Note: the PDK is modified. The flow below ran on IHP SG13G2 with a modified .lib file, in which the cells' delays, pin capacitances and power were randomly rescaled. The results are therefore not those of the original IHP SG13G2. The other PDK files (.lef, .gds, wire RC) are unchanged.

<file path="src/rtl/riscv_pkg.sv">
// Shared RV32I pipeline definitions: data width, canonical NOP, default reset PC,
// register-field positions and the IF/ID payload layout.
package riscv_pkg;

    localparam int XLEN = 32;

    localparam logic [XLEN-1:0] NOP_INSTR        = 32'h0000_0013;
    localparam logic [XLEN-1:0] RESET_PC_DEFAULT = 32'h0000_0000;

    localparam int RS1_LSB = 15;
    localparam int RS1_MSB = 19;
    localparam int RS2_LSB = 20;
    localparam int RS2_MSB = 24;

    typedef struct packed {
        logic [XLEN-1:0] pc;
        logic [XLEN-1:0] pc4;
        logic [XLEN-1:0] instr;
        logic            valid;
    } ifid_t;

    // A bubble is also the reset image of IF/ID, so flush and reset share one value.
    localparam ifid_t IFID_BUBBLE = '{pc: '0, pc4: '0, instr: NOP_INSTR, valid: 1'b0};

endpackage

</file>
<file path="src/rtl/ifid_reg.sv">
// Generic pipeline register with load/hold/flush; used for IF/ID and later ID/EX.
// Priority per edge: rst > flush > load > hold. Flush loads the same image as reset.
module ifid_reg #(
    parameter int         W       = 32,
    parameter logic [W-1:0] RST_VAL = '0
) (
    input  logic         clk,
    input  logic         rst,
    input  logic         flush,
    input  logic         load,
    input  logic [W-1:0] d,
    output logic [W-1:0] q
);

    always_ff @(posedge clk) begin
        if (rst || flush) begin
            q <= RST_VAL;
        end else if (load) begin
            q <= d;
        end
    end

endmodule

</file>
<file path="src/rtl/if_stage.sv">
// RV32I instruction-fetch stage: PC register, PC+4 incrementer and the IF/ID register.
// Optional perf counters (stall_cnt, flush_cnt) are built when IF_PERF_EN is defined.
module if_stage
    import riscv_pkg::*;
#(
    parameter logic [XLEN-1:0] RESET_PC = RESET_PC_DEFAULT
) (
    input  logic            clk,
    input  logic            rst,
    input  logic            PCWrite,
    input  logic            Write_IFID,
    input  logic            PCSrc_EX,
    input  logic [XLEN-1:0] target_EX,
    output logic [XLEN-1:0] imem_addr,
    input  logic [XLEN-1:0] imem_rdata,
    output logic [XLEN-1:0] pc_IFID,
    output logic [XLEN-1:0] pc4_IFID,
    output logic [XLEN-1:0] instr_IFID,
    output logic            valid_IFID,
    output logic [4:0]      rs1_IFID,
    output logic [4:0]      rs2_IFID
`ifdef IF_PERF_EN
    ,
    output logic [31:0]     stall_cnt,
    output logic [31:0]     flush_cnt
`endif
);

    // Stall controls are level enables, not handshakes: PCWrite=0 holds the PC,
    // Write_IFID=0 holds IF/ID, each acted on independently. PCSrc_EX overrides both.
    logic [XLEN-1:0] pc_q;
    logic [XLEN-1:0] pc_next;
    logic [XLEN-1:0] pc_plus4;
    logic [XLEN-1:0] redirect_pc;
    ifid_t           ifid_d;
    ifid_t           ifid_q;

    assign pc_plus4    = pc_q + 32'd4;
    assign redirect_pc = target_EX & ~32'd3;

    always_comb begin
        pc_next = pc_q;
        if (PCSrc_EX) begin
            pc_next = redirect_pc;
        end else if (PCWrite) begin
            pc_next = pc_plus4;
        end
    end

    always_ff @(posedge clk) begin
        if (rst) begin
            pc_q <= RESET_PC;
        end else begin
            pc_q <= pc_next;
        end
    end

    always_comb begin
        ifid_d.pc    = pc_q;
        ifid_d.pc4   = pc_plus4;
        ifid_d.instr = imem_rdata;
        ifid_d.valid = 1'b1;
    end

    ifid_reg #(
        .W       ($bits(ifid_t)),
        .RST_VAL (IFID_BUBBLE)
    ) u_ifid_reg (
        .clk   (clk),
        .rst   (rst),
        .flush (PCSrc_EX),
        .load  (Write_IFID),
        .d     (ifid_d),
        .q     (ifid_q)
    );

    assign imem_addr  = pc_q;
    assign pc_IFID    = ifid_q.pc;
    assign pc4_IFID   = ifid_q.pc4;
    assign instr_IFID = ifid_q.instr;
    assign valid_IFID = ifid_q.valid;
    assign rs1_IFID   = ifid_q.instr[RS1_MSB:RS1_LSB];
    assign rs2_IFID   = ifid_q.instr[RS2_MSB:RS2_LSB];

`ifdef IF_PERF_EN
    logic [31:0] stall_cnt_q;
    logic [31:0] flush_cnt_q;

    always_ff @(posedge clk) begin
        if (rst) begin
            stall_cnt_q <= '0;
            flush_cnt_q <= '0;
        end else if (PCSrc_EX) begin
            flush_cnt_q <= flush_cnt_q + 32'd1;
        end else if (!PCWrite) begin
            stall_cnt_q <= stall_cnt_q + 32'd1;
        end
    end

    assign stall_cnt = stall_cnt_q;
    assign flush_cnt = flush_cnt_q;
`endif

endmodule

</file>
<file path="config.mk">
export PLATFORM = ihp-sg13g2
export DESIGN_NAME = if_stage
export DESIGN_NICKNAME = d
export VERILOG_FILES = /design/src/rtl/riscv_pkg.sv /design/src/rtl/ifid_reg.sv /design/src/rtl/if_stage.sv
export SDC_FILE = /design/constraint.sdc
export NUM_CORES = 1
export LEC_CHECK = 0
export BUFFER_PORTS_ARGS = -buffer_cell sg13g2_buf_2
export CORE_MARGIN = 22
export CORE_UTILIZATION = 45
export CTS_BUF_LIST = sg13g2_buf_8
export DETAILED_ROUTE_END_ITERATION = 10
export LIB_FILES = /design/modified/sg13g2_stdcell_typ_1p20V_25C.lib
export PLACE_DENSITY = 0.71
export SETUP_SLACK_MARGIN = 0.2
export SLEW_MARGIN = 30
export SYNTH_ARGS = -nofsm -noshare
export SYNTH_HDL_FRONTEND = slang
export SYNTH_SLANG_ARGS = --single-unit
</file>
<file path="constraint.sdc">
create_clock -name clk -period 3.9 [get_ports clk]
set_input_delay 0.585 -clock clk [delete_from_list [all_inputs] [get_ports clk]]
set_output_delay 0.585 -clock clk [all_outputs]
set_load 0.1 [all_outputs]
</file>
<file path="ihp-sg13g2_excerpts/config.mk">
# From ihp-sg13g2/config.mk (excerpt)
# The design's config.mk overrides what is set with ?=.
export DONT_USE_CELLS += \
sg13g2_lgcp_1 \
sg13g2_sighold \
sg13g2_slgcp_1 \
sg13g2_dfrbp_2
export CORE_MARGIN ?= 17.5
export PLACE_DENSITY ?= 0.65
export MIN_ROUTING_LAYER    ?= Metal2
export MAX_ROUTING_LAYER    ?= Metal5
</file>
<file path="ihp-sg13g2_excerpts/tech.lef">
# From ihp-sg13g2/lef/sg13g2_tech.lef (excerpt)
LAYER Metal1
  TYPE ROUTING ;
  DIRECTION HORIZONTAL ;
  PITCH 0.42 ;
  WIDTH 0.16 ;
END Metal1
LAYER Metal2
  TYPE ROUTING ;
  DIRECTION VERTICAL ;
  PITCH 0.48 ;
  WIDTH 0.20 ;
END Metal2
LAYER Metal3
  TYPE ROUTING ;
  DIRECTION HORIZONTAL ;
  PITCH 0.42 ;
  WIDTH 0.20 ;
END Metal3
LAYER Metal4
  TYPE ROUTING ;
  DIRECTION VERTICAL ;
  PITCH 0.48 ;
  WIDTH 0.20 ;
END Metal4
LAYER Metal5
  TYPE ROUTING ;
  DIRECTION HORIZONTAL ;
  PITCH 0.42 ;
  WIDTH 0.20 ;
END Metal5
# From ihp-sg13g2/lef/sg13g2_stdcell.lef (excerpt)
SITE CoreSite
  CLASS CORE ;
  SIZE 0.48 BY 3.78 ;
END CoreSite
</file>
<file path="ihp-sg13g2_excerpts/setRC.tcl">
# From ihp-sg13g2/setRC.tcl (excerpt)
# Resistance in kohm and capacitance in pF, per um of wire. Final timing uses extracted values instead.
set_layer_rc -layer Metal2 -resistance 2.53519E-03 -capacitance 1.69121E-04
set_layer_rc -layer Metal3 -resistance 1.54329E-03 -capacitance 1.82832E-04
set_layer_rc -layer Metal4 -resistance 6.31424E-04 -capacitance 1.66454E-04
set_layer_rc -layer Metal5 -resistance 6.84051E-04 -capacitance 8.57431E-05
set_wire_rc -signal -resistance 2.07259E-03 -capacitance 1.73072E-04
set_wire_rc -clock -resistance 2.48603E-03 -capacitance 1.44812E-04
</file>
<file path="ihp-sg13g2_excerpts/modified/cells.lib">
/* modified .lib: these are not the original PDK's values */
/* An excerpt, not the whole library; the values are the modified ones that the flow read. It holds,
   for a selection of cell families, the type with the most total area after synthesis of the first
   run. Some cells of the worst setup path after synthesis of the first run are included. Delay
   tables are given for some arcs of that path, cut to the rows and columns near its slews and
   loads. Where several tables fit an arc's edges, the slowest sets its delay; tables that set no
   delay on this path are left out. The other tables are samples, cut to their first index points.
   Everything else is left out. */
/* /design/modified/sg13g2_stdcell_typ_1p20V_25C.lib (modified) */
library (sg13g2_stdcell_typ_1p20V_25C) {
  delay_model : table_lookup;
  capacitive_load_unit (1,pf);
  leakage_power_unit : "1pW";
  time_unit : "1ns";
  voltage_unit : "1V";
  nom_voltage : 1.2;
  power_lut_template (POWER_7x7ds1) {
    variable_1 : input_transition_time;
    variable_2 : total_output_net_capacitance;
  }
  lu_table_template (TIMING_DELAY_7x7ds1) {
    variable_1 : input_net_transition;
    variable_2 : total_output_net_capacitance;
  }
  power_lut_template (passive_POWER_7x1ds1) {
    variable_1 : input_transition_time;
  }
  cell (sg13g2_a21oi_1) {
    area : 9.072;
    cell_leakage_power : 259.863;
    pin (Y) {
      direction : "output";
      function : "!((A1*A2)+B1)";
      timing () {
        related_pin : "A2";
        timing_sense : negative_unate;
        timing_type : combinational;
        cell_rise (TIMING_DELAY_7x7ds1) {
          index_1 ("0.0186, 0.0966");
          index_2 ("0.001, 0.0234");
          values ( \
            "0.073627, 0.249844", \
            "0.111387, 0.294314" \
          );
        }
      }
      internal_power () {
        related_pin : "B1";
        rise_power (POWER_7x7ds1) {
          index_1 ("0.0186, 0.0966");
          index_2 ("0.001, 0.0234, 0.039");
          values ( \
            "0.00264574, 0.00317362, 0.00312492", \
            "0.00257561, 0.00288001, 0.00293668" \
          );
        }
      }
    }
    pin (A1) {
      direction : "input";
      capacitance : 0.00259197;
      rise_capacitance : 0.00256789;
      fall_capacitance : 0.00261605;
    }
    pin (A2) {
      direction : "input";
      capacitance : 0.00262256;
      rise_capacitance : 0.00266241;
      fall_capacitance : 0.00258272;
    }
    pin (B1) {
      direction : "input";
      capacitance : 0.00247533;
      rise_capacitance : 0.00253597;
      fall_capacitance : 0.0024147;
    }
  }
  cell (sg13g2_and4_1) {
    area : 14.5152;
    cell_leakage_power : 277.993;
    pin (X) {
      direction : "output";
      function : "(A*B*C*D)";
      timing () {
        related_pin : "C";
        timing_sense : positive_unate;
        timing_type : combinational;
        cell_rise (TIMING_DELAY_7x7ds1) {
          index_1 ("0.0186, 0.0966, 0.174");
          index_2 ("0.001, 0.0234, 0.039");
          values ( \
            "0.17231, 0.277993, 0.335295", \
            "0.208261, 0.314311, 0.372019", \
            "0.235662, 0.343171, 0.401034" \
          );
        }
      }
    }
    pin (A) {
      direction : "input";
      capacitance : 0.00175363;
      rise_capacitance : 0.00174374;
      fall_capacitance : 0.00176352;
    }
    pin (B) {
      direction : "input";
      capacitance : 0.00184688;
      rise_capacitance : 0.00187239;
      fall_capacitance : 0.00182137;
    }
    pin (C) {
      direction : "input";
      capacitance : 0.00184348;
      rise_capacitance : 0.00187588;
      fall_capacitance : 0.00181108;
    }
    pin (D) {
      direction : "input";
      capacitance : 0.00184937;
      rise_capacitance : 0.00188875;
      fall_capacitance : 0.00180998;
    }
  }
  cell (sg13g2_buf_1) {
    area : 7.2576;
    cell_leakage_power : 177.61;
    pin (X) {
      direction : "output";
      function : "A";
    }
    pin (A) {
      direction : "input";
      capacitance : 0.00162964;
      rise_capacitance : 0.00165077;
      fall_capacitance : 0.00160852;
    }
  }
  cell (sg13g2_buf_2) {
    area : 9.072;
    pin (X) {
      direction : "output";
      function : "A";
      timing () {
        related_pin : "A";
        timing_sense : positive_unate;
        timing_type : combinational;
        cell_rise (TIMING_DELAY_7x7ds1) {
          index_1 ("0.0186, 0.0966");
          index_2 ("0.001, 0.0468");
          values ( \
            "0.0773743, 0.174159", \
            "0.129042, 0.227318" \
          );
        }
      }
    }
    pin (A) {
      direction : "input";
      capacitance : 0.00188587;
      rise_capacitance : 0.00191736;
      fall_capacitance : 0.00185437;
    }
  }
  cell (sg13g2_buf_8) {
    area : 23.5872;
    pin (X) {
      direction : "output";
      function : "A";
      timing () {
        related_pin : "A";
        timing_sense : positive_unate;
        timing_type : combinational;
        cell_rise (TIMING_DELAY_7x7ds1) {
          index_1 ("0.0186, 0.0966, 0.174, 0.3294, 0.6408");
          index_2 ("0.001, 0.1872, 0.312");
          values ( \
            "0.0771012, 0.177621, 0.238158", \
            "0.129276, 0.231419, 0.29175", \
            "0.163221, 0.268073, 0.328274", \
            "0.212305, 0.323316, 0.38303", \
            "0.27998, 0.404179, 0.462922" \
          );
        }
      }
    }
    pin (A) {
      direction : "input";
      capacitance : 0.00616736;
      rise_capacitance : 0.00627037;
      fall_capacitance : 0.00606436;
    }
  }
  cell (sg13g2_dfrbpq_1) {
    area : 48.9888;
    cell_leakage_power : 816.826;
    pin (Q) {
      direction : "output";
      function : "IQ";
      timing () {
        related_pin : "CLK";
        timing_sense : non_unate;
        timing_type : rising_edge;
        cell_rise (TIMING_DELAY_7x7ds1) {
          index_1 ("0.0186, 0.0966, 0.174");
          index_2 ("0.0648, 0.108");
          values ( \
            "0.319905, 0.43347", \
            "0.355914, 0.469554", \
            "0.380163, 0.493768" \
          );
        }
      }
    }
    pin (CLK) {
      direction : "input";
      capacitance : 0.00240962;
      rise_capacitance : 0.00258333;
      fall_capacitance : 0.00220696;
      internal_power () {
        rise_power (passive_POWER_7x1ds1) {
          index_1 ("0.0186, 0.0966, 0.174");
          values ( \
            "0.00883744, 0.0085284, 0.00854952" \
          );
        }
      }
    }
    pin (D) {
      direction : "input";
      capacitance : 0.00123507;
      rise_capacitance : 0.00122629;
      fall_capacitance : 0.00124386;
    }
    pin (RESET_B) {
      direction : "input";
      capacitance : 0.00442539;
      rise_capacitance : 0.00443403;
      fall_capacitance : 0.00441819;
    }
    ff (IQ,IQN) {
      clear : "RESET_B'";
      clocked_on : "CLK";
      next_state : "D";
    }
  }
  cell (sg13g2_inv_1) {
    area : 5.4432;
    cell_leakage_power : 158.768;
    pin (Y) {
      direction : "output";
      function : "!(A)";
      timing () {
        related_pin : "A";
        timing_sense : negative_unate;
        timing_type : combinational;
        cell_rise (TIMING_DELAY_7x7ds1) {
          index_1 ("0.0186, 0.0966, 0.174");
          index_2 ("0.001, 0.0234");
          values ( \
            "0.0220042, 0.0908397", \
            "0.0426217, 0.136296", \
            "0.0529215, 0.172302" \
          );
        }
      }
    }
    pin (A) {
      direction : "input";
      capacitance : 0.00318287;
      rise_capacitance : 0.00324031;
      fall_capacitance : 0.00312544;
    }
  }
  cell (sg13g2_mux2_1) {
    area : 18.144;
    cell_leakage_power : 362.118;
    pin (X) {
      direction : "output";
      function : "(!S*A0)+(S*A1)";
      timing () {
        related_pin : "A0";
        timing_sense : positive_unate;
        timing_type : combinational;
        cell_rise (TIMING_DELAY_7x7ds1) {
          index_1 ("0.0186, 0.0966, 0.174");
          index_2 ("0.001, 0.0234");
          values ( \
            "0.0987584, 0.187037", \
            "0.143152, 0.231846", \
            "0.173361, 0.263172" \
          );
        }
      }
    }
    pin (A0) {
      direction : "input";
      capacitance : 0.00247469;
      rise_capacitance : 0.00251248;
      fall_capacitance : 0.00243689;
    }
    pin (A1) {
      direction : "input";
      capacitance : 0.0025673;
      rise_capacitance : 0.00260494;
      fall_capacitance : 0.00252966;
    }
    pin (S) {
      direction : "input";
      capacitance : 0.00449478;
      rise_capacitance : 0.00453597;
      fall_capacitance : 0.00445359;
    }
  }
  cell (sg13g2_nand2_1) {
    area : 7.2576;
    cell_leakage_power : 216.113;
    pin (Y) {
      direction : "output";
      function : "!(A*B)";
      internal_power () {
        related_pin : "B";
        rise_power (POWER_7x7ds1) {
          index_1 ("0.0186, 0.0966, 0.174");
          index_2 ("0.001, 0.0234, 0.039");
          values ( \
            "0.00182224, 0.00196007, 0.00193701", \
            "0.00167973, 0.0018329, 0.00183776", \
            "0.00178841, 0.00177529, 0.00180996" \
          );
        }
      }
    }
    pin (A) {
      direction : "input";
      capacitance : 0.00236646;
      rise_capacitance : 0.00240066;
      fall_capacitance : 0.00233226;
    }
    pin (B) {
      direction : "input";
      capacitance : 0.00244206;
      rise_capacitance : 0.00253874;
      fall_capacitance : 0.00234536;
    }
  }
  cell (sg13g2_nand4_1) {
    area : 10.8864;
    pin (Y) {
      direction : "output";
      function : "!(A*B*C*D)";
      timing () {
        related_pin : "D";
        timing_sense : negative_unate;
        timing_type : combinational;
        cell_fall (TIMING_DELAY_7x7ds1) {
          index_1 ("0.0186, 0.0966, 0.174");
          index_2 ("0.001, 0.0234");
          values ( \
            "0.104525, 0.328721", \
            "0.13708, 0.365381", \
            "0.15939, 0.394929" \
          );
        }
      }
    }
    pin (A) {
      direction : "input";
      capacitance : 0.00235424;
      rise_capacitance : 0.00238003;
      fall_capacitance : 0.00232846;
    }
    pin (B) {
      direction : "input";
      capacitance : 0.00246848;
      rise_capacitance : 0.00254772;
      fall_capacitance : 0.00238923;
    }
    pin (C) {
      direction : "input";
      capacitance : 0.00248384;
      rise_capacitance : 0.0025735;
      fall_capacitance : 0.00239417;
    }
    pin (D) {
      direction : "input";
      capacitance : 0.00245946;
      rise_capacitance : 0.00255944;
      fall_capacitance : 0.00235948;
    }
  }
  cell (sg13g2_nor2_1) {
    area : 7.2576;
    cell_leakage_power : 130.19;
    pin (Y) {
      direction : "output";
      function : "!(A+B)";
      timing () {
        related_pin : "A";
        timing_sense : negative_unate;
        timing_type : combinational;
        cell_rise (TIMING_DELAY_7x7ds1) {
          index_1 ("0.0186, 0.0966, 0.174");
          index_2 ("0.001, 0.0234");
          values ( \
            "0.0327194, 0.134875", \
            "0.0511763, 0.159151", \
            "0.061205, 0.180333" \
          );
        }
      }
    }
    pin (A) {
      direction : "input";
      capacitance : 0.00240214;
      rise_capacitance : 0.00237962;
      fall_capacitance : 0.00242465;
    }
    pin (B) {
      direction : "input";
      capacitance : 0.00230606;
      rise_capacitance : 0.00236429;
      fall_capacitance : 0.00224782;
    }
  }
  cell (sg13g2_o21ai_1) {
    area : 9.072;
    cell_leakage_power : 260.878;
    pin (Y) {
      direction : "output";
      function : "!((A1+A2)*B1)";
      timing () {
        related_pin : "A1";
        timing_sense : negative_unate;
        timing_type : combinational;
        cell_rise (TIMING_DELAY_7x7ds1) {
          index_1 ("0.0186, 0.0966");
          index_2 ("0.001, 0.0234, 0.039");
          values ( \
            "0.0675099, 0.225863, 0.334294", \
            "0.0963018, 0.258592, 0.367309" \
          );
        }
      }
    }
    pin (A1) {
      direction : "input";
      capacitance : 0.00370871;
      rise_capacitance : 0.0038106;
      fall_capacitance : 0.00360681;
    }
    pin (A2) {
      direction : "input";
      capacitance : 0.00367466;
      rise_capacitance : 0.00388029;
      fall_capacitance : 0.00346903;
    }
    pin (B1) {
      direction : "input";
      capacitance : 0.00353059;
      rise_capacitance : 0.00362958;
      fall_capacitance : 0.0034316;
    }
  }
  cell (sg13g2_or4_1) {
    area : 14.5152;
    cell_leakage_power : 228.361;
    pin (X) {
      direction : "output";
      function : "(A+B+C+D)";
      timing () {
        related_pin : "A";
        timing_sense : positive_unate;
        timing_type : combinational;
        cell_rise (TIMING_DELAY_7x7ds1) {
          index_1 ("0.0186, 0.0966, 0.174");
          index_2 ("0.001, 0.0234, 0.039");
          values ( \
            "0.0614705, 0.124844, 0.165052", \
            "0.100673, 0.163907, 0.204129", \
            "0.127763, 0.192121, 0.232197" \
          );
        }
      }
    }
    pin (A) {
      direction : "input";
      capacitance : 0.00258785;
      rise_capacitance : 0.00260102;
      fall_capacitance : 0.00257468;
    }
    pin (B) {
      direction : "input";
      capacitance : 0.00249715;
      rise_capacitance : 0.00253225;
      fall_capacitance : 0.00246206;
    }
    pin (C) {
      direction : "input";
      capacitance : 0.00246439;
      rise_capacitance : 0.00251537;
      fall_capacitance : 0.00241342;
    }
    pin (D) {
      direction : "input";
      capacitance : 0.00238229;
      rise_capacitance : 0.00248657;
      fall_capacitance : 0.00227801;
    }
  }
  cell (sg13g2_tiehi) {
    area : 7.2576;
    cell_leakage_power : 105.1;
    pin (L_HI) {
      direction : "output";
      function : "1";
    }
  }
  cell (sg13g2_xor2_1) {
    area : 14.5152;
    cell_leakage_power : 471.283;
    pin (X) {
      direction : "output";
      function : "(A^B)";
      timing () {
        related_pin : "B";
        timing_sense : positive_unate;
        timing_type : combinational;
        when : "!A";
        cell_fall (TIMING_DELAY_7x7ds1) {
          index_1 ("0.0966, 0.174, 0.3294");
          index_2 ("0.001, 0.0234, 0.039");
          values ( \
            "0.12003, 0.186751, 0.224728", \
            "0.142773, 0.211173, 0.249604", \
            "0.175017, 0.246755, 0.285259" \
          );
        }
      }
    }
    pin (A) {
      direction : "input";
      capacitance : 0.00545801;
      rise_capacitance : 0.00552297;
      fall_capacitance : 0.00539304;
    }
    pin (B) {
      direction : "input";
      capacitance : 0.00487883;
      rise_capacitance : 0.00495593;
      fall_capacitance : 0.00480173;
    }
  }
}
</file>
# results with the modified .lib
# The excerpt's cells in the synthesized netlist of the first run

Cells by type:

| cell                          | count | total area (um^2) |
|---|---|---|
| dfrbpq_1                      | 123   | 6025.6 |
| a21oi_1                       | 106   | 961.6 |
| nand2_1                       | 85    | 616.9 |
| xor2_1                        | 37    | 537.1 |
| buf_1                         | 64    | 464.5 |
| buf_8                         | 18    | 424.6 |
| o21ai_1                       | 40    | 362.9 |
| nor2_1                        | 47    | 341.1 |
| nand4_1                       | 25    | 272.2 |
| buf_2                         | 18    | 163.3 |
| and4_1                        | 7     | 101.6 |
| inv_1                         | 5     | 27.2 |
| mux2_1                        | 1     | 18.1 |
| or4_1                         | 1     | 14.5 |
| tiehi                         | 1     | 7.3 |
| types not in the excerpt (16) | 138   | 1442.4 |
| all cells                     | 716   | 11780.9 |

# Slew, load and delay along the worst setup path after synthesis of the first run

No wires, ideal clock.

Path type: reg-to-reg
Launch clock arrival: 0.0000 ns

Arc by arc:

| cell     | pins     | transitions  | slew at the input (ns) | load capacitance (pF) | arc delay (ns) |
|---|---|---|---|---|---|
| dfrbpq_1 | CLK to Q | rise to rise | 0.0000                 | 0.1063                | 0.4203 |
| buf_8    | A to X   | rise to rise | 0.4136                 | 0.0182                | 0.2412 |
| and4_1   | D to X   | rise to rise | 0.0559                 | 0.0019                | 0.1987 |
| buf_2    | A to X   | rise to rise | 0.0445                 | 0.0086                | 0.1106 |
| and4_1   | C to X   | rise to rise | 0.0423                 | 0.0063                | 0.2081 |
| buf_8    | A to X   | rise to rise | 0.0659                 | 0.0153                | 0.1165 |
| nand4_1  | D to Y   | rise to fall | 0.0324                 | 0.0048                | 0.1484 |
| xor2_1   | B to X   | fall to fall | 0.1274                 | 0.0026                | 0.1338 |
| a21oi_1  | A2 to Y  | fall to rise | 0.0596                 | 0.0012                | 0.0953 |

Arrival time: 1.6730 ns
Data required time: 3.7768 ns
Path slack: 2.1038 ns

# results with the modified .lib
==> results of run 1 <==
-- metrics by stage --
step                std cells  setup WS [ps]  total power, mW  area, um2
floorplan                 843           2100             1.74      12700
global placement         1011           1600             1.81      13900
detailed placement       1011           1590             1.81      13900
CTS                      1065           1860             2.98      15100
global route             1065           1680             3.07      15100
finish                   1065           1840             2.95      15100
-- routing by layer --
layer / part of all wire (%) / up-vias / track usage [%]
Metal5: 0 / - / 0
Metal1: - / 3029 / -
Metal2: 49 / 2513 / 19.2
Metal3: 50 / 70 / 15.1
Metal4: 1.4 / 0 / 0.0945
-- power breakdown --
| group | internal (mW) | switching, mW | total, mW |
|---|---|---|---|
| Clock | 0.788 | 0.365 | 1.15 |
| Combinational | 0.0851 | 0.280 | 0.365 |
| Sequential | 1.41 | 0.0291 | 1.43 |
-- critical path: stages (launching register included) --
cell      delay, ps
dfrbpq_1        200
buf_1           260
nand4_1         540
nor4_2          390
nand4_1         260
xor2_1          170
a21oi_2         120
-- area by class of cell --
class | instances | area, um2
Timing Repair Buffer | 269 | 2310
Sequential cell | 123 | 6030
Multi-Input combinational cell | 485 | 4650
Clock inverter | 5 | 27.2
Tie cell | 129 | 936
Clock buffer | 49 | 1160
Inverter | 5 | 27.2
Fill cell | 1436 | 10500
-- state kept, by name (all words and copies together) (netlist names) --
signal        flops
u_ifid_reg.q     93
imem_addr        30
-- synth_stat cells (2+ instances only) --
master and count:
a21oi_1 106, a21oi_2 2, and2_1 4, and3_1 3, and4_1 7, buf_1 64, buf_2 18, buf_8 18
dfrbpq_1 123, inv_1 5, nand2_1 85, nand2b_1 47, nand3_1 24, nand4_1 25, nor2_1 47, nor2b_1 19
nor3_1 8, nor3_2 2, nor4_1 5, nor4_2 4, o21ai_1 40, xnor2_1 15, xor2_1 37
-- path summary, 6_finish.rpt --
path                                     start                       endpoint  slack [ps]  cells past startpoint
hold / removal    u_ifid_reg.q[0]$_SDFFE_PP0P_   u_ifid_reg.q[0]$_SDFFE_PP0P_         270                      2
hold reg to reg   u_ifid_reg.q[0]$_SDFFE_PP0P_   u_ifid_reg.q[0]$_SDFFE_PP0P_         270                      2
setup reg to reg     imem_addr[2]$_SDFFE_PP0P_  u_ifid_reg.q[60]$_SDFFE_PP0P_        1840                      6
setup / recovery     imem_addr[2]$_SDFFE_PP0P_  u_ifid_reg.q[60]$_SDFFE_PP0P_        1840                      6
-- cells by family after synthesis --
kind of cell / Yosys count / share of synthesized area [%]
mux: 1 / 0.154
buf+inv: 106 / 9.29
compound gates: 150 / 11.7
other cells: 2 / 0.123
simple gates: 282 / 21.2
xor+xnor: 52 / 6.41
flops: 123 / 51.1
==> flow_metrics.py, run 1 <==
metrics = {
    "worst_setup_path": {
        "cp.required_ps": 4180,
        "worstPathArrival_ps": 2340,
        "start_kind": "register",
        "criticalPathCategory": "register to register",
        "cp-end-kind": "register",
        "critPathMaxFanout": 8,
    },
    "floorplan": {
        "coreArea_um2": 25600,
        "die-area_um2": 42400,
        "pin_count": 208,
        "start_util_pct": 46.0,
        "rows": 42,
        "die_h_um": 206,
        "tap_cells": 0,
        "chipWidth_um": 206,
    },
    "drt": {
        "ant_nets": 0,
        "wl_metal3_um": 13500,
        "drc_errors": 0,
        "via_per_inst": 5.27,
        "via_count": 5612,
        "wl_metal4_um": 387,
        "initialDrtViolationCount": 149,
        "metal2Wirelength_um": 13300,
        "dr.pass1.iters": 4,
        "wl_um": 27100,
        "wl_per_cell_um": 25.5,
    },
    "outcome": {
        "status": "finished with violations",
        "violations": "max-fanout violations",
    },
    "sta": {
        "final_hold_viol_count": 0,
        "rsz0062_at_grt": "no",
        "max_slew.worst_pin.slew_ps": 531,
        "fmax_mhz": 485,
        "finalCritPeriodShare_pct": 52.9,
        "fin_skew_ps": 6.07,
        "period_needed_ps": 2060,
        "drv_fanout": 1,
        "finalSetupViolations": 0,
        "drv_slew": 0,
        "whs_ps": 272,
        "fin_setup_tns_ps": 0,
        "slew_headroom_pct": 78.8,
    },
    "placement": {
        "gp_congestion": 0.563,
        "hpwl_um": 21400,
        "numPortBuffers": 199,
    },
    "final_layout": {
        "drive_gt1_share_pct": 24.0,
        "most-common-layout-cells": "buf_2 (199), dfrbpq_1 (123), tiehi (123), a21oi_1 (106), nand2_1 (85)",
        "final_core_util_pct": 59.1,
        "num-nets-final": 1131,
        "area_delta_synth_final_pct": 28.4,
        "layout_commonest_cell": "buf_2",
        "insertedDiodeCount": 0,
    },
    "synth": {
        "yosys-top-cells-area": "dfrbpq_1 (51%), a21oi_1 (8.2%), nand2_1 (5.2%)",
        "synthFlopType": "dfrbpq_1",
        "yosys_warnings": 1,
        "synthesis.area_um2": 11800,
        "synth.distinct_cells": 31,
        "yosysTopAreaCell": "dfrbpq_1",
        "synth_seq_area_share_pct": 51.1,
        "synthesis.instances": 716,
        "synth.avg_cell_area_um2": 16.5,
        "synth_top_area_share_pct": 51.1,
        "synth_seq_cells": 123,
    },
    "grt": {
        "grt_pass1_vias": 5930,
        "grt_remaining_overflow": 0,
        "grt_max_degree": 17,
        "antenna_found_initial": 0,
        "grt_pass1_wl_um": 40400,
        "track_usage_pct": 8.50,
    },
    "clock_tree": {
        "cts.sinks": 123,
        "clock_tree.root_cell": "buf_8",
        "clk_latency_ps": 400,
        "clkSlewWorstSetupHoldPaths_ps": 30,
        "cts_inserted_buffers": 49,
        "clockBufferDepth": 3,
        "clock_tree.htree_level_count": 5,
        "cts_tree": "done",
        "cts_hold_buf": 0,
        "cts-resized-gates": 0,
        "cts_setup_buffers": 0,
    },
    "flow_run": {
        "cap_violations": 0,
    },
    "pwr": {
        "peakVddDrop_mv": 3.14,
        "p_leak_nw": 1320,
        "power.density_nw_per_um2": 195,
    },
    "min_path": {
        "hp-class": "register to register",
    },
}
Note: power is estimated with default switching activity, not from simulation.
==> inputs of run 2 (changes only) <==
- ABC_AREA: unset -> 1
- PLACE_DENSITY: 0.71 -> 0.73
- clock period: 3.9 -> 2.11 ns (I/O delays scaled with it)
# results with the modified .lib
==> run 2 against run 1 <==
The flow still finishes with violations (max-fanout violations). Clock skew increased by 1.4 ps. First-iteration DRC count increased to 2.7 times the previous value. Total power increased by 88%. Highest routed layer unchanged. Sequential power increased by 86%. Largest power group unchanged. Wire length decreased by 1.9%.
==> flow_metrics.py, run 2 <==
metrics = {
    "outcome": {
        "status": "finished with violations",
        "violations": "max-fanout violations",
    },
    "clock_tree": {
        "clock_tree.htree_level_count": 5,
        "clock_tree.root_cell": "buf_8",
        "cts.sinks": 123,
        "cts_inserted_buffers": 49,
        "cts_hold_buf": 0,
        "clk_latency_ps": 400,
        "clockBufferDepth": 3,
        "cts_tree": "done",
        "clkSlewWorstSetupHoldPaths_ps": 30,
    },
    "worst_setup_path": {
        "worstReg2RegStart": "imem_addr[3]$_SDFFE_PP0P_",
        "crit_start": "imem_addr[3]$_SDFFE_PP0P_",
        "cp-end-kind": "register",
        "cp.required_ps": 2390,
        "reg2reg_depth": 19,
        "r2r_end": "imem_addr[12]$_SDFFE_PP0P_",
        "worstPathArrival_ps": 2380,
        "start_kind": "register",
        "regToRegSetupSlack_ps": 6,
        "criticalPathCategory": "register to register",
        "worstSetupEndpoint": "imem_addr[12]$_SDFFE_PP0P_",
        "critPathMaxFanout": 2,
    },
    "floorplan": {
        "die-area_um2": 38700,
        "die_h_um": 197,
        "chipWidth_um": 197,
        "pin_count": 208,
        "tap_cells": 0,
        "rows": 40,
        "start_util_pct": 45.6,
        "coreArea_um2": 23000,
    },
    "sta": {
        "rsz0062_at_grt": "yes",
        "drv_slew": 0,
        "whs_ps": 123,
        "slew_headroom_pct": 85.9,
        "fin_skew_ps": 7.44,
        "period_needed_ps": 2100,
        "fin_setup_tns_ps": 0,
        "drv_fanout": 1,
        "finalCritPeriodShare_pct": 99.7,
        "finalSetupViolations": 0,
        "final_hold_viol_count": 0,
        "fmax_mhz": 475,
        "max_slew.worst_pin.slew_ps": 354,
        "worst_slack_ps": 5.52,
    },
    "grt": {
        "grt_pass1_vias": 5714,
        "track_usage_pct": 9.14,
        "grt_remaining_overflow": 0,
        "grt_max_degree": 17,
        "antenna_found_initial": 0,
        "grt_pass1_wl_um": 39700,
    },
    "synth": {
        "synthesis.area_um2": 10500,
        "synth.most_common_cell": "dfrbpq_1",
        "synth_top_area_share_pct": 57.4,
        "synth.distinct_cells": 22,
        "yosysTopAreaCell": "dfrbpq_1",
        "yosys_warnings": 1,
        "yosys-top-cells-area": "dfrbpq_1 (57%), a21oi_1 (9.2%), o21ai_1 (7.4%)",
        "synth.avg_cell_area_um2": 16.3,
        "synthesis.instances": 644,
        "synth_common_cells": "dfrbpq_1 (123), a21oi_1 (106), inv_1 (96)",
        "synth_seq_area_share_pct": 57.4,
        "synthFlopType": "dfrbpq_1",
        "synth_seq_cells": 123,
    },
    "final_layout": {
        "final_core_util_pct": 65.0,
        "seq_area_um2": 6030,
        "num-nets-final": 1141,
        "drive_gt1_share_pct": 30.9,
        "top_register": "u_ifid_reg.q",
        "layout_commonest_cell": "buf_2",
        "insertedDiodeCount": 0,
        "fill_cells": 1190,
        "stdcell_count": 1076,
        "most-common-layout-cells": "buf_2 (208), tiehi (123), dfrbpq_1 (118), buf_1 (103)",
        "area_delta_synth_final_pct": 42.5,
        "post-route-cell-area_um2": 14900,
        "largest_register_ffs": 93,
        "multi_input_area_um2": 3610,
    },
    "pwr": {
        "peakVddDrop_mv": 4.10,
        "p_leak_nw": 1060,
        "power.density_nw_per_um2": 371,
        "finalPower_mw": 5.54,
    },
    "drt": {
        "initialDrtViolationCount": 399,
        "wl_um": 26600,
        "ant_nets": 0,
        "drc_errors": 0,
        "wl_per_cell_um": 24.7,
        "via_per_inst": 5.14,
        "via_count": 5526,
        "dr.pass1.iters": 4,
    },
    "min_path": {
        "hp-class": "input pin to register",
    },
    "placement": {
        "place_area_um2": 13300,
        "numPortBuffers": 199,
        "gp_congestion": 0.602,
        "dp_cells": 979,
        "hpwl_um": 20600,
        "pre_cts_ws_ps": 94.7,
    },
    "flow_run": {
        "cap_violations": 0,
    },
}
==> run 2: timing repair <==
action | 4_1_cts | 5_1_grt
setup buffers | 36 | 6
pin swaps | 12 | 15
setup endpoints to repair | 15 | 28
resized for setup | 6 | 32
hold endpoints to repair | 0 | 0
==> run 2: worst min path at each step <==
stage | startpoint | slack [ps] | to | cells after the start
6_report | imem_rdata[23] | 120 | u_ifid_reg.q[24]$_SDFFE_PP0P_ | 3
5_1_grt | imem_rdata[12] | 100 | u_ifid_reg.q[13]$_SDFFE_PP0P_ | 3
4_1_cts | imem_rdata[23] | 110 | u_ifid_reg.q[24]$_SDFFE_PP0P_ | 3
3_5_place_dp | u_ifid_reg.q[67]$_SDFFE_PP0P_ | 260 | u_ifid_reg.q[67]$_SDFFE_PP0P_ | 2
3_3_place_gp | u_ifid_reg.q[95]$_SDFFE_PP0P_ | 250 | u_ifid_reg.q[95]$_SDFFE_PP0P_ | 2
2_1_floorplan | imem_addr[2]$_SDFFE_PP0P_ | 430 | u_ifid_reg.q[67]$_SDFFE_PP0P_ | 2
==> run 2: logic make-up after synthesis <==
family,after synthesis,share of synthesized area [%]
AOI/OAI and AO/OA,225,20.4
xor gates and xnor gates,15,2.08
buffers and inverters,158,9.27
DFF,123,57.4
other,2,0.138
and+or+nand+nor,121,10.7
==> run 2: cell type report <==
class	count	share of cell area (%)
Sequential cell	123	40.4
Multi-Input combinational cell	361	24.2
Timing Repair Buffer	311	17.6
Clock buffer	49	7.73
Tie cell	129	6.26
Inverter	97	3.62
Clock inverter	6	0.219
==> run 2: per-layer routing <==
layer	wire, um	vias to the layer above	GRT usage, %	part of all wire (%)
Metal1	-	2965	-	-
Metal2	14000	2453	22.8	52
Metal3	12000	108	14.6	45
Metal4	678	0	0.104	2.5
Metal5	0	-	0	0
==> run 2: worst max-delay path, stage by stage (launching register included) <==
cell and delay [ps]:
dfrbpq_2 180, nand2_2 80, nor4_2 90, nand2_2 90
nor4_2 110, nand2_2 100, buf_1 110, buf_1 90
buf_1 90, buf_2 110, buf_2 100, buf_1 90
buf_1 90, buf_1 90, buf_1 90, buf_1 90
buf_1 90, xnor2_1 100, nand2_1 90, a21oi_1 90
==> run 2: power breakdown <==
| group | switching, mW | total, mW | internal [mW] |
|---|---|---|---|
| logic | 0.593 | 0.742 | 0.149 |
| registers | 0.0441 | 2.66 | 2.61 |
| clock network | 0.687 | 2.15 | 1.46 |
| total | 1.32 | 5.54 | 4.22 |
==> inputs of run 3 (changes only) <==
- PLACE_DENSITY: 0.73 -> 0.71
- SYNTH_HIERARCHICAL: unset -> 1
- TNS_END_PERCENT: unset -> 5
# results with the modified .lib
==> run 3 against run 2 <==
The run still ends with max-fanout violations unresolved. Die area is 10% higher. Via count shrank 0.45%. Critical path depth shrank 4. Non-clock buffer count is 25 lower. Register-to-register slack improved by 50 ps. Clock-buffer cell count stayed put. Clock skew is 5.2 ps higher. First-iteration DRC count shrank 48%. Sequential cell count increased by 4. Synthesized cell count increased by 6.7%. Critical path type unchanged. Largest power group unchanged.
==> flow_metrics.py, run 3 <==
metrics = {
    "final_layout": {
        "fill_cells": 1398,
        "top_register": "u_ifid_reg/q",
        "layout_commonest_cell": "nor2_1",
        "seq_area_um2": 6230,
        "largest_register_ffs": 97,
        "most-common-layout-cells": "nor2_1 (229), buf_2 (207), tiehi (128), dfrbpq_1 (122), buf_1 (79)",
        "insertedDiodeCount": 0,
        "area_delta_synth_final_pct": 31.8,
        "num-nets-final": 1170,
        "multi_input_area_um2": 4550,
        "final_core_util_pct": 60.8,
        "drive_gt1_share_pct": 33.7,
    },
    "synth": {
        "synth.distinct_cells": 25,
        "yosysTopAreaCell": "dfrbpq_1",
        "synth_seq_cells": 127,
        "synthFlopType": "dfrbpq_1",
        "yosys-top-cells-area": "dfrbpq_1 (53%), nor2_1 (14%), nor3_2 (8.1%)",
        "synthesis.instances": 687,
        "synthesis.area_um2": 11800,
        "synth.most_common_cell": "nor2_1",
        "synth_seq_area_share_pct": 52.5,
        "synth_top_area_share_pct": 52.5,
        "synth.avg_cell_area_um2": 17.2,
        "synth_common_cells": "nor2_1 (231), dfrbpq_1 (127), nor3_2 (59)",
        "yosys_warnings": 4,
    },
    "drt": {
        "ant_nets": 0,
        "wl_metal3_um": 12300,
        "drc_errors": 0,
        "initialDrtViolationCount": 208,
        "wl_metal4_um": 368,
        "via_per_inst": 5.00,
        "wl_um": 27400,
        "wl_per_cell_um": 24.9,
        "via_count": 5501,
        "metal2Wirelength_um": 14700,
        "dr.pass1.iters": 4,
    },
    "clock_tree": {
        "clk_latency_ps": 400,
        "cts_inserted_buffers": 49,
        "clock_tree.htree_level_count": 5,
        "cts.sinks": 127,
        "clkSlewWorstSetupHoldPaths_ps": 30,
        "cts_tree": "done",
        "clock_tree.root_cell": "buf_8",
        "clockBufferDepth": 3,
    },
    "outcome": {
        "status": "finished with violations",
        "violations": "max-fanout violations",
    },
    "floorplan": {
        "start_util_pct": 46.1,
        "chipWidth_um": 206,
        "pin_count": 208,
        "rows": 42,
        "die-area_um2": 42500,
        "coreArea_um2": 25700,
        "tap_cells": 0,
        "die_h_um": 206,
    },
    "sta": {
        "finalCritPeriodShare_pct": 97.3,
        "fin_skew_ps": 12.6,
        "finalSetupViolations": 0,
        "slew_headroom_pct": 86.4,
        "whs_ps": 102,
        "max_slew.worst_pin.slew_ps": 341,
        "drv_slew": 0,
        "rsz0062_at_grt": "yes",
        "fmax_mhz": 487,
        "drv_fanout": 1,
        "period_needed_ps": 2050,
        "final_hold_viol_count": 0,
    },
    "grt": {
        "grt_max_degree": 17,
        "grt_remaining_overflow": 0,
        "track_usage_pct": 8.55,
        "grt_pass1_wl_um": 41100,
        "grt_pass1_vias": 5825,
        "antenna_found_initial": 0,
    },
    "min_path": {
        "hp-class": "input pin to register",
        "worstHoldStart": "imem_rdata[12]",
        "min_path_cells": 3,
        "worstHoldEndpoint": "u_ifid_reg/q[13]$_SDFFE_PP0P_",
    },
    "worst_setup_path": {
        "start_kind": "register",
        "reg2reg_depth": 15,
        "regToRegSetupSlack_ps": 60,
        "criticalPathCategory": "register to register",
        "cp-end-kind": "register",
        "crit_start": "imem_addr[3]$_SDFFE_PP0P_",
        "worstPathArrival_ps": 2340,
        "r2r_end": "imem_addr[27]$_SDFFE_PP0P_",
        "cp.required_ps": 2400,
        "critPathMaxFanout": 5,
        "worstReg2RegStart": "imem_addr[3]$_SDFFE_PP0P_",
    },
    "pwr": {
        "peakVddDrop_mv": 4.79,
        "p_leak_nw": 1260,
        "power.density_nw_per_um2": 362,
    },
    "placement": {
        "gp_congestion": 0.581,
        "hpwl_um": 22000,
        "numPortBuffers": 203,
    },
    "flow_run": {
        "cap_violations": 0,
    },
}
## run 3: cell types whose count changed in the layout (fill, tap and decap cells not counted), moves of 11 or more
cell      change
nor3_2       +54
o21ai_1      -86
nor2_1      +195
a22oi_1      -12
inv_1        -54
nor2_2       +11
buf_1        -24
a21oi_1      -85
a221oi_1     +13
nor3_1       +37
a21oi_2      -12
## run 3: repair_timing
item	4_1_cts	5_1_grt
resized for setup	3	6
setup buffers	2	7
hold buffers	0	0
pin swaps	1	10
setup endpoints to repair	15	23
## run 3: logic make-up (layout without fill, tap and decap cells)
kind of cell	Yosys count	count (layout)	share of synthesized area (%)
DFF	127	127	52.5
AOI/OAI and AO/OA	43	43	4.33
other	3	134	0.184
xor gates and xnor gates	17	17	2.08
and+or+nand+nor	399	399	31.7
buffers and inverters	98	381	9.23
## run 3: cell type report
cell class,instances,share of cell area (%)
Inverter,44,1.65
Timing Repair Buffer,286,15.7
Sequential cell,127,39.9
Clock buffer,49,7.40
Clock inverter,2,0.0697
Multi-Input combinational cell,459,29.1
Tie cell,134,6.22
## run 3: per-stage QoR
stage / setup WS, ps / total power [mW] / area, um2 / instances / TNS (ps)
after floorplan: -42.0 / 3.39 / 12800 / 818 / -129
after global placement: 137 / 3.54 / 14400 / 1041 / 0
after detailed placement: 66.1 / 3.55 / 14400 / 1041 / 0
after CTS: 77.4 / 5.68 / 15500 / 1094 / 0
after global routing: -125 / 5.87 / 15600 / 1101 / -1040
final: 56.7 / 5.65 / 15600 / 1101 / 0
## run 3: worst max-delay path by stage
stage | slack (ps) | to | cells after the start
after global routing | -130 | u_ifid_reg/q[63]$_SDFFE_PP0P_ | 18
after CTS | 80 | u_ifid_reg/q[63]$_SDFFE_PP0P_ | 18
after floorplan | -40 | u_ifid_reg/q[64]$_SDFFE_PP0P_ | 17
after global placement | 140 | u_ifid_reg/q[63]$_SDFFE_PP0P_ | 18
final | 60 | imem_addr[27]$_SDFFE_PP0P_ | 15
after detailed placement | 70 | u_ifid_reg/q[63]$_SDFFE_PP0P_ | 18
## run 3: worst max-delay path, stage by stage (launching register included)
cell	delay, ps
dfrbpq_2	200
nand2_2	90
nor4_2	100
nand2_2	100
nor4_2	150
nand2_2	110
nor4_2	100
nand2_2	100
nor4_2	150
nand3_1	180
nor4_2	180
nand2_2	120
buf_1	120
xnor2_1	110
a21oi_1	100
nor2_1	30
## run 3: per-layer routing
layer / track usage [%] / share of wire (%) / up-vias
Metal5: 0 / 0 / -
Metal4: 0.147 / 1.3 / 0
Metal3: 13.8 / 45 / 55
Metal2: 21.0 / 54 / 2416
Metal1: - / - / 3030
## run 3: power by group
part | internal (mW) | switching [mW] | total (mW)
sequential | 2.70 | 0.0472 | 2.74
clock | 1.45 | 0.672 | 2.13
combinational | 0.174 | 0.609 | 0.784
